[config.mk]
export PLATFORM = ihp-sg13g2
export DESIGN_NAME = mpls_label_bram_arbiter
export DESIGN_NICKNAME = d
export VERILOG_FILES = /design/src/rtl/mpls_label_bram_arbiter.sv
export SDC_FILE = /design/constraint.sdc
export NUM_CORES = 1
export LEC_CHECK = 0
export BUFFER_PORTS_ARGS = -buffer_cell sg13g2_buf_4
export CORE_ASPECT_RATIO = 2
export CORE_MARGIN = 20
export CORE_UTILIZATION = 45
export DETAILED_ROUTE_END_ITERATION = 10
export PLACE_DENSITY_LB_ADDON = 0.05
export SLEW_MARGIN = 20
export SYNTH_ARGS = -nofsm -noshare
export SYNTH_HDL_FRONTEND = slang
export SYNTH_SLANG_ARGS = --single-unit
export TNS_END_PERCENT = 100
[constraint.sdc]
create_clock -name clk -period 3.1 [get_ports clk]
set_input_delay 0.62 -clock clk [delete_from_list [all_inputs] [get_ports clk]]
set_output_delay 0.62 -clock clk [all_outputs]
set_load 0.01 [all_outputs]
[src/rtl/mpls_label_bram_arbiter.sv]
// mpls_label_bram_arbiter
// Arbitrates one host write port and NUM_RD read ports onto a single-port
// label-table BRAM. After reset the whole table is cleared (INIT), then one
// BRAM operation per cycle is granted (RUN): writes win, except that once
// WR_STREAK_MAX consecutive write grants have been made while a read waits,
// a read is forced through. Reads are served round-robin.
//
// Ports
//   clk, reset            clock, synchronous active-low reset
//   wr_req/addr/data      host write request (held until wr_ack)
//   wr_ack                1-cycle write-accepted pulse
//   rd_req[NUM_RD]        per-port read request (held until rd_ack)
//   rd_addr               packed per-port read address, port i at [i*ADDR_W +: ADDR_W]
//   rd_ack[NUM_RD]        1-cycle read-accepted pulse
//   rd_valid[NUM_RD]      1-cycle pulse, rd_data belongs to that port (2 cycles after rd_ack)
//   rd_data               shared read data, holds when rd_valid is zero
//   bram_we/addr/din      registered BRAM controls
//   bram_dout             BRAM output, one cycle after bram_addr
//   init_done             high once the table clear has completed
module mpls_label_bram_arbiter #(
    parameter int unsigned NUM_RD        = 4,
    parameter int unsigned ADDR_W        = 8,
    parameter int unsigned DATA_W        = 48,
    parameter int unsigned WR_STREAK_MAX = 4
) (
    input  logic                     clk,
    input  logic                     reset,
    input  logic                     wr_req,
    input  logic [ADDR_W-1:0]        wr_addr,
    input  logic [DATA_W-1:0]        wr_data,
    output logic                     wr_ack,
    input  logic [NUM_RD-1:0]        rd_req,
    input  logic [NUM_RD*ADDR_W-1:0] rd_addr,
    output logic [NUM_RD-1:0]        rd_ack,
    output logic [NUM_RD-1:0]        rd_valid,
    output logic [DATA_W-1:0]        rd_data,
    output logic                     bram_we,
    output logic [ADDR_W-1:0]        bram_addr,
    output logic [DATA_W-1:0]        bram_din,
    input  logic [DATA_W-1:0]        bram_dout,
    output logic                     init_done
);

    localparam int unsigned PTR_W  = (NUM_RD > 1) ? $clog2(NUM_RD) : 1;
    localparam int unsigned STRK_W = $clog2(WR_STREAK_MAX + 1);
    localparam logic [ADDR_W-1:0] LAST_ADDR = '1;

    typedef enum logic {
        ST_INIT = 1'b0,
        ST_RUN  = 1'b1
    } state_t;

    state_t              state;
    logic [ADDR_W-1:0]   clr_cnt;
    logic [STRK_W-1:0]   streak;
    logic [PTR_W-1:0]    rr_ptr;
    logic [NUM_RD-1:0]   rd_pend;     // read whose BRAM access happens this edge

    logic                wr_elig_c;
    logic [NUM_RD-1:0]   rd_elig_c;
    logic                rd_any_c;
    logic                streak_max_c;
    logic                write_wins_c;
    logic                do_wr_c;
    logic                do_rd_c;
    logic                idle_c;
    logic                found_c;
    int unsigned         idx_c;
    logic [PTR_W-1:0]    rd_sel_c;
    logic [ADDR_W-1:0]   rd_sel_addr_c;

    // Grant decision. A write that owns the slot but is still in its ack
    // cycle leaves a bubble; the streak is kept so a waiting read gets in
    // once the limit is reached.
    always_comb begin
        wr_elig_c    = wr_req && !wr_ack;
        rd_elig_c    = rd_req & ~rd_ack;
        rd_any_c     = |rd_elig_c;
        streak_max_c = (streak == STRK_W'(WR_STREAK_MAX));
        write_wins_c = wr_req && !(streak_max_c && rd_any_c);
        do_wr_c      = write_wins_c && wr_elig_c;
        do_rd_c      = !write_wins_c && rd_any_c;
        idle_c       = !wr_elig_c && !rd_any_c;
    end

    // Round-robin pick, searching from the port after the last grant.
    always_comb begin
        found_c  = 1'b0;
        idx_c    = 0;
        rd_sel_c = rr_ptr;
        for (int unsigned off = 1; off <= NUM_RD; off++) begin
            idx_c = (32'(rr_ptr) + off) % NUM_RD;
            if (!found_c && rd_elig_c[PTR_W'(idx_c)]) begin
                found_c  = 1'b1;
                rd_sel_c = PTR_W'(idx_c);
            end
        end
        rd_sel_addr_c = rd_addr[32'(rd_sel_c)*ADDR_W +: ADDR_W];
    end

    // State, BRAM controls, acks and read-return pipeline.
    always_ff @(posedge clk) begin
        if (!reset) begin
            state     <= ST_INIT;
            clr_cnt   <= '0;
            init_done <= 1'b0;
            wr_ack    <= 1'b0;
            rd_ack    <= '0;
            rd_pend   <= '0;
            rd_valid  <= '0;
            rd_data   <= '0;
            bram_we   <= 1'b0;
            bram_addr <= '0;
            bram_din  <= '0;
            streak    <= '0;
            rr_ptr    <= PTR_W'(NUM_RD - 1);
        end else begin
            wr_ack   <= 1'b0;
            rd_ack   <= '0;
            rd_pend  <= rd_ack;
            rd_valid <= rd_pend;
            if (|rd_pend) begin
                rd_data <= bram_dout;
            end
            case (state)
                ST_INIT: begin
                    bram_we   <= 1'b1;
                    bram_din  <= '0;
                    bram_addr <= clr_cnt;
                    clr_cnt   <= clr_cnt + 1'b1;
                    if (clr_cnt == LAST_ADDR) begin
                        state     <= ST_RUN;
                        init_done <= 1'b1;
                    end
                end
                ST_RUN: begin
                    bram_we <= 1'b0;
                    if (do_wr_c) begin
                        bram_we   <= 1'b1;
                        bram_addr <= wr_addr;
                        bram_din  <= wr_data;
                        wr_ack    <= 1'b1;
                        if (!streak_max_c) begin
                            streak <= streak + 1'b1;
                        end
                    end else if (do_rd_c) begin
                        bram_addr        <= rd_sel_addr_c;
                        rd_ack[rd_sel_c] <= 1'b1;
                        rr_ptr           <= rd_sel_c;
                        streak           <= '0;
                    end else if (idle_c) begin
                        streak <= '0;
                    end
                end
                default: state <= ST_INIT;
            endcase
        end
    end

endmodule

### After elaboration in Yosys (flattened, before gate mapping)

Cells that the tools add are included.

* output and inout port bits: 115
* logic and storage cells: 93
* register bits after elaboration: 133
* bits of input ports: 143

* reduce and logical (&&, ||, !) cells: 26
* bitwise gates (word level): 6
* multiplexer cells: 30
* shifts and indexed selects: 1
* add/subtract/negate cells: 6
* equality and inequality tests: 5
* magnitude comparators: 6

Operators by type and width (count)
* 48-bit one-hot mux with 2 select lines: 1
* 48-bit two-way mux: 1
* 32-bit by 6-bit indexed part select with 8-bit output: 1
* 8-bit two-way mux: 2
* 8-bit one-hot mux with 2 select lines: 1
* 2-bit by 3-bit less-than comparator with 1-bit output (second input constant): 5
* 3-bit two-way mux: 4
* 4-bit OR reduction: 3
* 1-bit two-way mux: 11
* 1-bit logical AND: 10
* 8-bit by 1-bit adder with 8-bit output (second input constant): 1
* 1-bit binary-select mux with 2-bit select: 4
* 8-bit == test (second input constant): 1
* 1-bit logical NOT: 8
* 2-bit two-way mux: 4
* 3-bit AND reduction: 2
* 2-bit by 1-bit adder with 2-bit output (second input constant): 2
* 2-bit adder (second input constant): 2
* 4-bit AND: 1
* 1-bit NOT: 4
* 4-bit NOT: 1
* 2-bit AND reduction: 2
* 3-bit by 1-bit adder with 3-bit output (second input constant): 1
* 3-bit == test (second input constant): 1
* 7 further kinds: 7

### Depth between registers and ports, before layout

Gate-level depths: netlist of run 1.

* depth after elaboration: 18
* depth in mapped cells: 9

### Least setup slack after synthesis of run 1

OpenSTA, ideal clock, no wires.

* path kind: in2reg
* from: input rd_req[1]
* to: register bram_addr[0]
* setup slack: 1420 ps
* library setup time: 138 ps
* buffers on the path: 1
* arrival: 1542 ps
* stages: 7
* cells stage by stage: nor2b_2 -> and2_1 -> a21o_1 -> a221oi_1 -> buf_8 -> mux2_1 -> a221oi_1

* longest elaborated chain between the ends: 17
* elaborated cells between the ends (all ways): 34
* classes of those cells: eq/ne (1); shift (1); mux (18); bitwise (1); reduce/logical (13)

RTL lines
* from (decl): line 32 `input logic [NUM_RD-1:0] rd_req,`
* 4-bit AND (*): line 77 `rd_elig_c = rd_req & ~rd_ack;`
* 1-bit binary-select mux with 2-bit select: line 93 `if (!found_c && rd_elig_c[PTR_W'(idx_c)]) begin`
* 1-bit two-way mux (not written as such): line 93
* 1-bit two-way mux: line 93
* 1-bit logical NOT: line 93
* 1-bit logical AND: line 93
* 1-bit two-way mux: line 93
* 1-bit logical NOT: line 93
* 1-bit logical AND: line 93
* 1-bit two-way mux: line 93
* 1-bit logical NOT: line 93
* 1-bit logical AND: line 93
* 2-bit two-way mux: line 93
* 32-bit by 6-bit indexed part select with 8-bit output: line 98 `rd_sel_addr_c = rd_addr[32'(rd_sel_c)*ADDR_W +: ADDR_W];`
* 8-bit two-way mux: line 146 `end else if (do_rd_c) begin`
* 8-bit two-way mux: line 138 `if (do_wr_c) begin`
* 8-bit one-hot mux with 2 select lines: line 125 `case (state)`
* to (signal assigned): line 129 `bram_addr <= clr_cnt;`
* to (signal assigned): line 140 `bram_addr <= wr_addr;`
* to (signal assigned): line 147 `bram_addr <= rd_sel_addr_c;`
* to (decl): line 38 `output logic [ADDR_W-1:0] bram_addr,`

Every way passes the cells marked *; elsewhere a longest branch is shown, timed or not. The select of a mux whose other input is x is not followed.
A chain may end at the register's enable or synchronous reset.

### Worst setup path in the final report of run 1

* from: input rd_req[3]
* to: register bram_addr[3]

Same word-level chain as after synthesis.

==> results of run 1 <==
## where the power goes
| part | switching (W) | total (W) | internal, W |
|---|---|---|---|
| Sequential | 0.00000308 | 0.00233 | 0.00233 |
| Combinational | 0.0000949 | 0.000233 | 0.000138 |
| Clock | 0.000635 | 0.00217 | 0.00153 |
| Total | 0.000733 | 0.00473 | 0.00400 |
## path summary, 6_finish.rpt
kind,depth (start not counted),end,start
setup reg to reg,7,bram_addr[6]$_SDFFE_PN0P_,rr_ptr[1]$_SDFFE_PN1P_
hold reg to reg,1,rd_valid[0]$_SDFF_PN0_,rd_pend[0]$_SDFF_PN0_
hold / removal,1,rd_valid[0]$_SDFF_PN0_,rd_pend[0]$_SDFF_PN0_
setup / recovery,8,bram_addr[3]$_SDFFE_PN0P_,rd_req[3]
## cell type report
class	instances	share of cell area, %
timing repair buffer	318	23.08
tie	133	5.317
inverter	56	1.689
clock inverter	5	0.1499
sequential	133	35.89
clock buffer	49	8.285
multi-input combinational	468	25.59
## registers in the layout, summed over array words and instances, names as in the netlist
name / count
bram_addr: 8
bram_din: 48
bram_we: 1
clr_cnt: 8
init_done: 1
rd_ack: 4
rd_data: 48
rd_pend: 4
rd_valid: 4
rr_ptr: 2
state: 1
streak: 3
wr_ack: 1
## cell families (layout without fill, tap and decap cells)
family                    after synthesis  in the layout  share of synthesized area, %
DFF                                   133            133                         54.23
buffers and inverters                 108            428                         7.037
other                                   1            133                       0.06041
and+or+nand+nor                       264            264                         17.93
AOI/OAI and AO/OA                     139            139                         11.14
xor gates and xnor gates                7              7                        0.8457
muxes                                  58             58                         8.759
## layer usage
metal,track usage (%),vias to the layer above,part of all wire (%)
Metal1,-,3199,-
Metal2,21.07,2428,50
Metal3,15.07,71,49
Metal4,0.1302,9,1.1
Metal5,0,-,0.095
## layout by cell type (no fill, tap or decap), types with 14 or more instances in the layout
master,count
buf_4,257
buf_1,60
o21ai_1,19
mux2_1,58
nand2b_1,54
inv_1,60
nor2_1,14
dfrbpq_1,133
a21oi_1,103
nand2_1,156
buf_16,16
tiehi,133
buf_8,34
## through the flow
stage	hold slack, ns	power, W
5_1_grt	0.2722	0.004871
3_3_place_gp	0.2573	0.002579
4_1_cts	0.2575	0.004756
2_1_floorplan	0.2541	0.002467
6_report	0.2620	0.004731
3_5_place_dp	0.2587	0.002581
## critical path, cell delays in order
cell,delay (ns)
buf_4,0.07
nand2b_1,0.09
a22oi_1,0.35
buf_1,0.30
mux2_1,0.21
mux2_1,0.11
mux2_1,0.11
a221oi_1,0.13
==> out/results.tsv, run 1 <==
metric	value	unit
upper clock frequency limit	0.5624	GHz
share of cells above drive strength 1	27.19	%
Routed Antenna Nets	0	
post-layout minimum cycle time	1.778	ns
largest net degree at the start of global routing	17	
GRT Overall Usage	8.908	%
CTS Hold Bufs	0	
post-DP HPWL	22270	microns
number of distinct library cells after synthesis	33	
cell with the most instances after synthesis	nand2_1	
largest cells by area after synthesis	dfrbpq_1 (54%), nand2_1 (9.4%), mux2_1 (8.8%)	
H-tree depth	5	
Gate Count Post-Synth	710	
Metal4 wire len	290	microns
Post-Syn Area	0.01201	sq mm
Max-cap violations	0	
post-synthesis area per instance	16.92	sq um
Post-synth top cells	nand2_1 (156), dfrbpq_1 (133), a21oi_1 (103)	
sequential fraction of the synthesis area	54.23	%
Die X	155.5	microns
outcome	finished, violations left	
TritonCTS clock tree	built	
setup bufs post-CTS	0	
Metal3 routed WL	13290	microns
type of origin of the critical path	input port	
post-layout util	69.49	%
area of the multi-input gates	0.004647	sq mm
reg-to-reg slack, setup	1.39	ns
Initial Utilization	45.99	%
antenna violations before repair	0	
Seq. cell area	0.006516	sq mm
tapcell count	0	
CTS Root Cell	buf_8	
Congestion Overflow GR	0	
vias in the first global route	6071	
PD cells	260.6	mW/mm^2
CTS resizes	0	
post-synth top area share	54.23	%
die footprint	0.04216	sq mm
Max-Slew Margin vs Limit	73.42	%
failing checks	max-fanout violations	
dpl cells	1108	
Routed WL per cell	23.54	microns
final net count	1302	
flops & latches, synth	133	
P&R area growth vs syn	51.10	%
violation count after the first detailed-routing iteration	217	
Synth area leader	dfrbpq_1	
first-pass GRT wire length	41930	microns
Crit Path Class	input port to flip-flop	
RSZ-0062 raised after global routing	false	
DR vias	5707	
final non-filler cell total	1162	
Clock Skew	0.005467	ns
Least-Margin Pin Slew	0.6665	ns
setup_tns	0	ns
final setup margin	1.322	ns
antenna cells	0	
via/cell ratio	4.911	
max-fanout violation count	1	
Final GP Congestion	0.5888	
clock sink total	133	
Synth warnings	1	
Num CTS Buffers	49	
Max clock buf depth	3	
Peak VDD IR	3.454	mV
drt drc	0	
final-report hold violation count	0	
Worst Path Required	3.31	ns
CP max FO	8	
hold crit path type	flip-flop to flip-flop	
Post-synth top flop	dfrbpq_1	
CP endpoint kind	flip-flop	
CORE AREA	0.02613	sq mm
LEAKAGE	639.7	nW
Post-Route WL	27350	microns
area post-placement	0.01662	sq mm
Tcrit/Tclk final	57.35	%
Final setup viols	0	
IO Port Bufs	257	
I/O pin cnt	258	
Critical Path AT	1.99	ns
row count	60	
drt pass-1 iters	4	
Skew-Pair Late Insertion Delay	0.36	ns
DIE HEIGHT	271.1	microns
sum of routed wire segments on Metal2	13740	microns
pre-CTS WS	0.9239	ns
CTS clk-pin slew, worst paths	0.03	ns
filler instances	1296	
final instance area	0.01815	sq mm
Final Max Slew Viols	0	
No activity file was read; power rests on OpenSTA's default activity.
==> run 2: changes to the inputs <==
==> constraint.sdc (replaced) <==
create_clock -name clk -period 1.5 [get_ports clk]
set_input_delay 0.3 -clock clk [delete_from_list [all_inputs] [get_ports clk]]
set_output_delay 0.3 -clock clk [all_outputs]
set_load 0.01 [all_outputs]
==> run 2 against run 1 <==
The flow still finishes with violations (max-fanout violations). Clock-buffer cell count stayed put. Clock power is 110% higher. Power grew 110%. Hold slack worse by 0.16 ns.
==> out/results.tsv, run 2 (synthesis results as in run 1) <==
metric	value	unit	change
drt pass-1 iters	4		unchanged
row count	60		unchanged
Final GP Congestion	0.5972		+1.4%
Post-Route WL	27580	microns	+0.83%
P&R area growth vs syn	52.73	%	
Crit Path Class	flip-flop to flip-flop		
most common cell after layout, fill and taps aside	buf_4		
upper clock frequency limit	0.7302	GHz	
die footprint	0.04216	sq mm	unchanged
type of origin of the critical path	flip-flop		
Worst Path Required	1.72	ns	-1.59 ns
tapcell count	0		unchanged
Die X	155.5	microns	unchanged
CTS Hold Bufs	0		unchanged
Switching Share	15.32	%	-0.16 points
failing checks	max-fanout violations		
Max-cap violations	0		unchanged
clock sink total	133		unchanged
Final setup viols	0		unchanged
critical path buffer and inverter count	1		-1
H-tree depth	5		unchanged
final-report hold violation count	0		unchanged
Final Max Slew Viols	0		unchanged
Max-Slew Margin vs Limit	89.32	%	+16 points
outcome	finished, violations left		
sum of routed wire segments on Metal2	14340	microns	+4.4%
DR vias	5687		-0.35%
Skew-Pair Late Insertion Delay	0.36	ns	about the same
RSZ-0062 raised after global routing	false		
hold crit path type	input port to flip-flop		
dpl cells	1122		+1.3%
cell internal pwr	0.008278	W	+110%
setup_tns	0	ns	unchanged
vias in the first global route	5944		-2.1%
CP top delay family	multiplexers		
Max clock buf depth	3		unchanged
crit path max-delay cell type	dfrbpq_1		
most used cell, CP	mux2_1		
GRT Overall Usage	8.925	%	+0.017 points
Comb pwr share	5.1	%	+0.2 points
Seq pwr share	49.3	%	about the same
CP endpoint kind	flip-flop		
I/O pin cnt	258		unchanged
Metal3 routed WL	13100	microns	-1.5%
Routed WL per cell	23.45	microns	-0.37%
share of cells above drive strength 1	28.49	%	+1.3 points
Least-Margin Pin Slew	0.2679	ns	-0.3986 ns
Routed Antenna Nets	0		unchanged
Peak VDD IR	13.25	mV	+280%
PD cells	532.8	mW/mm^2	+100%
CP max FO	6		-2
violation count after the first detailed-routing iteration	208		-4.1%
post-layout util	70.24	%	+0.75 points
drt drc	0		unchanged
Clock Skew	0.007777	ns	+0.002310 ns
IO Port Bufs	257		unchanged
antenna violations before repair	0		unchanged
LEAKAGE	628.3	nW	-1.8%
CTS resizes	0		unchanged
post-layout minimum cycle time	1.369	ns	
CTS clk-pin slew, worst paths	0.03	ns	about the same
final net count	1316		+1.1%
post-DP HPWL	22680	microns	+1.8%
setup bufs post-CTS	0		unchanged
antenna cells	0		unchanged
Congestion Overflow GR	0		unchanged
Initial Utilization	45.99	%	unchanged
largest net degree at the start of global routing	17		unchanged
filler instances	1277		-1.5%
CORE AREA	0.02613	sq mm	unchanged
sw power	0.001498	W	+100%
final setup margin	0.1306	ns	-1.191 ns
Metal4 wire len	136	microns	-53%
CP max stage delay	0.21	ns	-0.14 ns
final non-filler cell total	1176		+1.2%
most frequent cells in the layout	buf_4 (260), nand2_1 (156), dfrbpq_1 (133), tiehi (133), a21oi_1 (103)		
Tcrit/Tclk final	91.30	%	
via/cell ratio	4.836		-1.5%
first-pass GRT wire length	41660	microns	-0.63%
DIE HEIGHT	271.1	microns	unchanged
CP cell instances	nand2b_1 -> a22oi_1 -> buf_2 -> mux2_1 -> mux2_1 -> mux2_1 -> a221oi_1		
Clk network pwr share	45.6	%	-0.2 points
TritonCTS clock tree	built		
pre-CTS WS	-0.006112	ns	-0.9300 ns
max-fanout violation count	1		unchanged
Num CTS Buffers	49		unchanged
CTS Root Cell	buf_8		
Critical Path AT	1.58	ns	-0.41 ns
Largest regs	bram_din: 48 flops, rd_data: 48 flops		
==> run 2: cell count changes in the layout (fill, tap and decap cells not counted), sizes merged <==
cell and change:
buf +14
==> run 2: power by group through the flow <==
stage	registers (W)	logic, W	clock network, W
floorplan	0.00485	0.000244	0
global placement	0.00486	0.000493	0
detailed placement	0.00486	0.000496	0
CTS	0.00482	0.000499	0.00451
global route	0.00482	0.000552	0.00466
finish	0.00482	0.000503	0.00446
==> run 2: per-layer routing <==
layer   global-route usage [%]  share of wire [%]
Metal4                       0               0.49
Metal5                       0              0.022
Metal3                   14.68                 47
Metal2                   21.78                 52
==> run 2: worst register-to-register path, stage delays in order (launching register included) <==
cell and delay, ns:
dfrbpq_1 0.21, nand2b_1 0.13, a22oi_1 0.14, buf_2 0.17, mux2_1 0.18, mux2_1 0.12
mux2_1 0.13, a221oi_1 0.14
==> run 2: worst paths after layout <==
check / from / end / slack [ns] / depth (start not counted)
min: wr_data[23] / bram_din[23]$_SDFFE_PN0P_ / 0.10 / 3
max reg2reg: rd_ack[1]$_SDFF_PP0_ / bram_addr[7]$_SDFFE_PN0P_ / 0.13 / 7
min reg2reg: rd_pend[1]$_SDFF_PN0_ / rd_valid[1]$_SDFF_PN0_ / 0.27 / 1
max: rd_ack[1]$_SDFF_PP0_ / bram_addr[7]$_SDFFE_PN0P_ / 0.13 / 7
==> run 2: final cells by class <==
| type | count | area [sq um] | area share [%] |
|---|---|---|---|
| Clock buffer | 49 | 1504 | 8.197 |
| Clock inverter | 5 | 27.22 | 0.1483 |
| Inverter | 56 | 306.6 | 1.671 |
| Multi-Input combinational cell | 468 | 4647 | 25.32 |
| Sequential cell | 133 | 6516 | 35.51 |
| Tie cell | 133 | 965.3 | 5.260 |
| Timing Repair Buffer | 332 | 4385 | 23.90 |
==> run 2: per-stage QoR <==
stage | area, sq um | total power [W] | hold slack (ns)
final | 18350 | 0.009776 | 0.1047
after global routing | 18350 | 0.01003 | 0.07773
after CTS | 18350 | 0.009828 | 0.06892
after detailed placement | 16820 | 0.005352 | 0.2619
after global placement | 16810 | 0.005349 | 0.2610
after floorplan | 12970 | 0.005099 | 0.2541
==> run 3: changes to the inputs <==
--- a/config.mk
+++ b/config.mk
@@ -8,7 +8,7 @@
 export BUFFER_PORTS_ARGS = -buffer_cell sg13g2_buf_4
 export CORE_ASPECT_RATIO = 2
 export CORE_MARGIN = 20
-export CORE_UTILIZATION = 45
+export CORE_UTILIZATION = 36
 export DETAILED_ROUTE_END_ITERATION = 10
 export PLACE_DENSITY_LB_ADDON = 0.05
 export SLEW_MARGIN = 20
==> run 3 against run 2 <==
The run still ends with max-fanout violations unresolved. Sequential share of layout area shrank 0.23 points. Sequential power is essentially flat. Clock power is essentially flat. Clock-buffer cell count is the same. Critical path type unchanged. Critical endpoint is now streak[2]$_SDFFE_PN0P_.
==> out/results.tsv, run 3 (synthesis results as in run 1) <==
metric	value	unit	change
Final Hold Slack	0.09684	ns	-0.007824 ns
CTS Root Cell	buf_8		
final-report hold violation count	0		unchanged
Peak VDD IR	45.22	mV	+240%
overall power	0.009796	W	+0.20%
filler instances	1812		+42%
final setup margin	0.1462	ns	+0.01562 ns
drt pass-1 iters	4		unchanged
RSZ-0062 raised after global routing	false		
Tcrit/Tclk final	90.25	%	-1.0 points
Worst Path Required	1.72	ns	about the same
pre-CTS WS	0.02859	ns	+0.03470 ns
setup bufs post-CTS	0		unchanged
Post-Route WL	27870	microns	+1.1%
post-DP HPWL	23000	microns	+1.4%
Reg-to-Reg End	streak[2]$_SDFFE_PN0P_		
row count	67		+12%
Crit Path Class	flip-flop to flip-flop		
CP endpoint kind	flip-flop		
Skew-Pair Late Insertion Delay	0.37	ns	about the same
IO Port Bufs	257		unchanged
final non-filler cell total	1182		+0.51%
Routed WL per cell	23.58	microns	+0.55%
Max clock buf depth	3		unchanged
die footprint	0.05048	sq mm	+20%
LEAKAGE	1020	nW	+62%
sw power	0.001507	W	+0.56%
drt drc	0		unchanged
most common cell after layout, fill and taps aside	buf_4		
Max-Slew Margin vs Limit	89.53	%	+0.22 points
Routed Antenna Nets	0		unchanged
largest net degree at the start of global routing	17		unchanged
Seq. cell area	0.006516	sq mm	unchanged
Clk network pwr share	45.6	%	about the same
I/O pin cnt	258		unchanged
CTS Hold Bufs	0		unchanged
Switching Share	15.38	%	+0.054 points
DIE HEIGHT	298.4	microns	+10%
most frequent cells in the layout	buf_4 (259), nand2_1 (156), dfrbpq_1 (133), tiehi (133), a21oi_1 (103)		
Congestion Overflow GR	0		unchanged
Final Max Slew Viols	0		unchanged
Initial Utilization	36.88	%	-9.1 points
launch point of the worst reg-to-reg path	rd_ack[1]$_SDFF_PP0_		
Max-cap violations	0		unchanged
clock sink total	133		unchanged
hold crit path type	input port to flip-flop		
Crit. Startpoint	rd_ack[1]$_SDFF_PP0_		
PD cells	530.4	mW/mm^2	-0.45%
Worst Setup EP	streak[2]$_SDFFE_PN0P_		
Critical Path AT	1.58	ns	about the same
type of origin of the critical path	flip-flop		
share of cells above drive strength 1	28.76	%	+0.28 points
GRT Overall Usage	7.619	%	-1.3 points
final net count	1322		+0.46%
antenna cells	0		unchanged
antenna violations before repair	0		unchanged
area of the multi-input gates	0.004647	sq mm	unchanged
P&R area growth vs syn	53.73	%	
CTS clk-pin slew, worst paths	0.02	ns	about the same
via/cell ratio	4.880		+0.91%
Least-Margin Pin Slew	0.2624	ns	-0.005473 ns
CTS resizes	0		unchanged
R2R cell count	6		-1
DR vias	5768		+1.4%
reg-to-reg slack, setup	0.15	ns	+0.02 ns
Comb pwr share	5.2	%	about the same
CORE AREA	0.03258	sq mm	+25%
dpl cells	1128		+0.53%
Num CTS Buffers	49		unchanged
first-pass GRT wire length	43080	microns	+3.4%
Final GP Congestion	0.5941		-0.52%
Clock Skew	0.009714	ns	+0.001937 ns
violation count after the first detailed-routing iteration	177		-15%
cell internal pwr	0.008289	W	+0.14%
vias in the first global route	6348		+6.8%
TritonCTS clock tree	built		
Final setup viols	0		unchanged
upper clock frequency limit	0.7387	GHz	+1.2%
post-layout minimum cycle time	1.354	ns	-0.01562 ns
Hold Startpoint	wr_data[1]		
H-tree depth	5		unchanged
failing checks	max-fanout violations		
Largest regs	bram_din: 48 flops, rd_data: 48 flops		
setup_tns	0	ns	unchanged
max-fanout violation count	1		unchanged
Die X	169.2	microns	+8.8%
outcome	finished, violations left		
tapcell count	0		unchanged
CP max FO	6		unchanged
Seq pwr share	49.2	%	about the same
run 3: changes by cell type in the layout (fill, tap and decap cells not counted), sizes merged:
cell,before,now
buf,381,387
run 3: worst min-delay path by stage:
stage / to / cells past startpoint
after global placement: rd_valid[2]$_SDFF_PN0_ / 1
after floorplan: rd_valid[1]$_SDFF_PN0_ / 1
after CTS: bram_din[1]$_SDFFE_PN0P_ / 3
after global routing: bram_din[1]$_SDFFE_PN0P_ / 3
final: bram_din[1]$_SDFFE_PN0P_ / 3
after detailed placement: rd_valid[1]$_SDFF_PN0_ / 1
run 3: cell type report:
type | count | area share, %
clock buffers | 49 | 8.143
clock inverters | 5 | 0.1473
inverters | 56 | 1.660
multi-input cells | 468 | 25.16
flip-flops and latches | 133 | 35.28
tie cells | 133 | 5.226
repair buffers | 338 | 24.39
run 3: power by group through the flow:
stage               sequential, W  combinational [W]  clock (W)
CTS                       0.00482           0.000514    0.00454
floorplan                 0.00485           0.000244          0
finish                    0.00482           0.000514    0.00446
global route              0.00482           0.000564    0.00471
detailed placement        0.00486           0.000512          0
global placement          0.00486           0.000509          0
run 3: worst max-delay path, cell delays in order, from the launching register on:
cell and delay (ns):
dfrbpq_1 0.22, nand2b_1 0.12, and4_1 0.27, mux2_1 0.21, a21oi_2 0.14, nand3_1 0.12
a221oi_1 0.13
run 3: metrics by stage:
step / util, % / area [sq um]
floorplan: - / 12970
global placement: 51.99 / 16940
detailed placement: 51.99 / 16940
CTS: 56.69 / 18470
global route: 56.69 / 18470
finish: 56.69 / 18470
run 3: per-layer routing:
| metal | global-route usage (%) | wire (microns) |
|---|---|---|
| Metal4 | 0 | 84 |
| Metal3 | 13.21 | 14010 |
| Metal5 | 0 | 0 |
| Metal2 | 17.69 | 13780 |
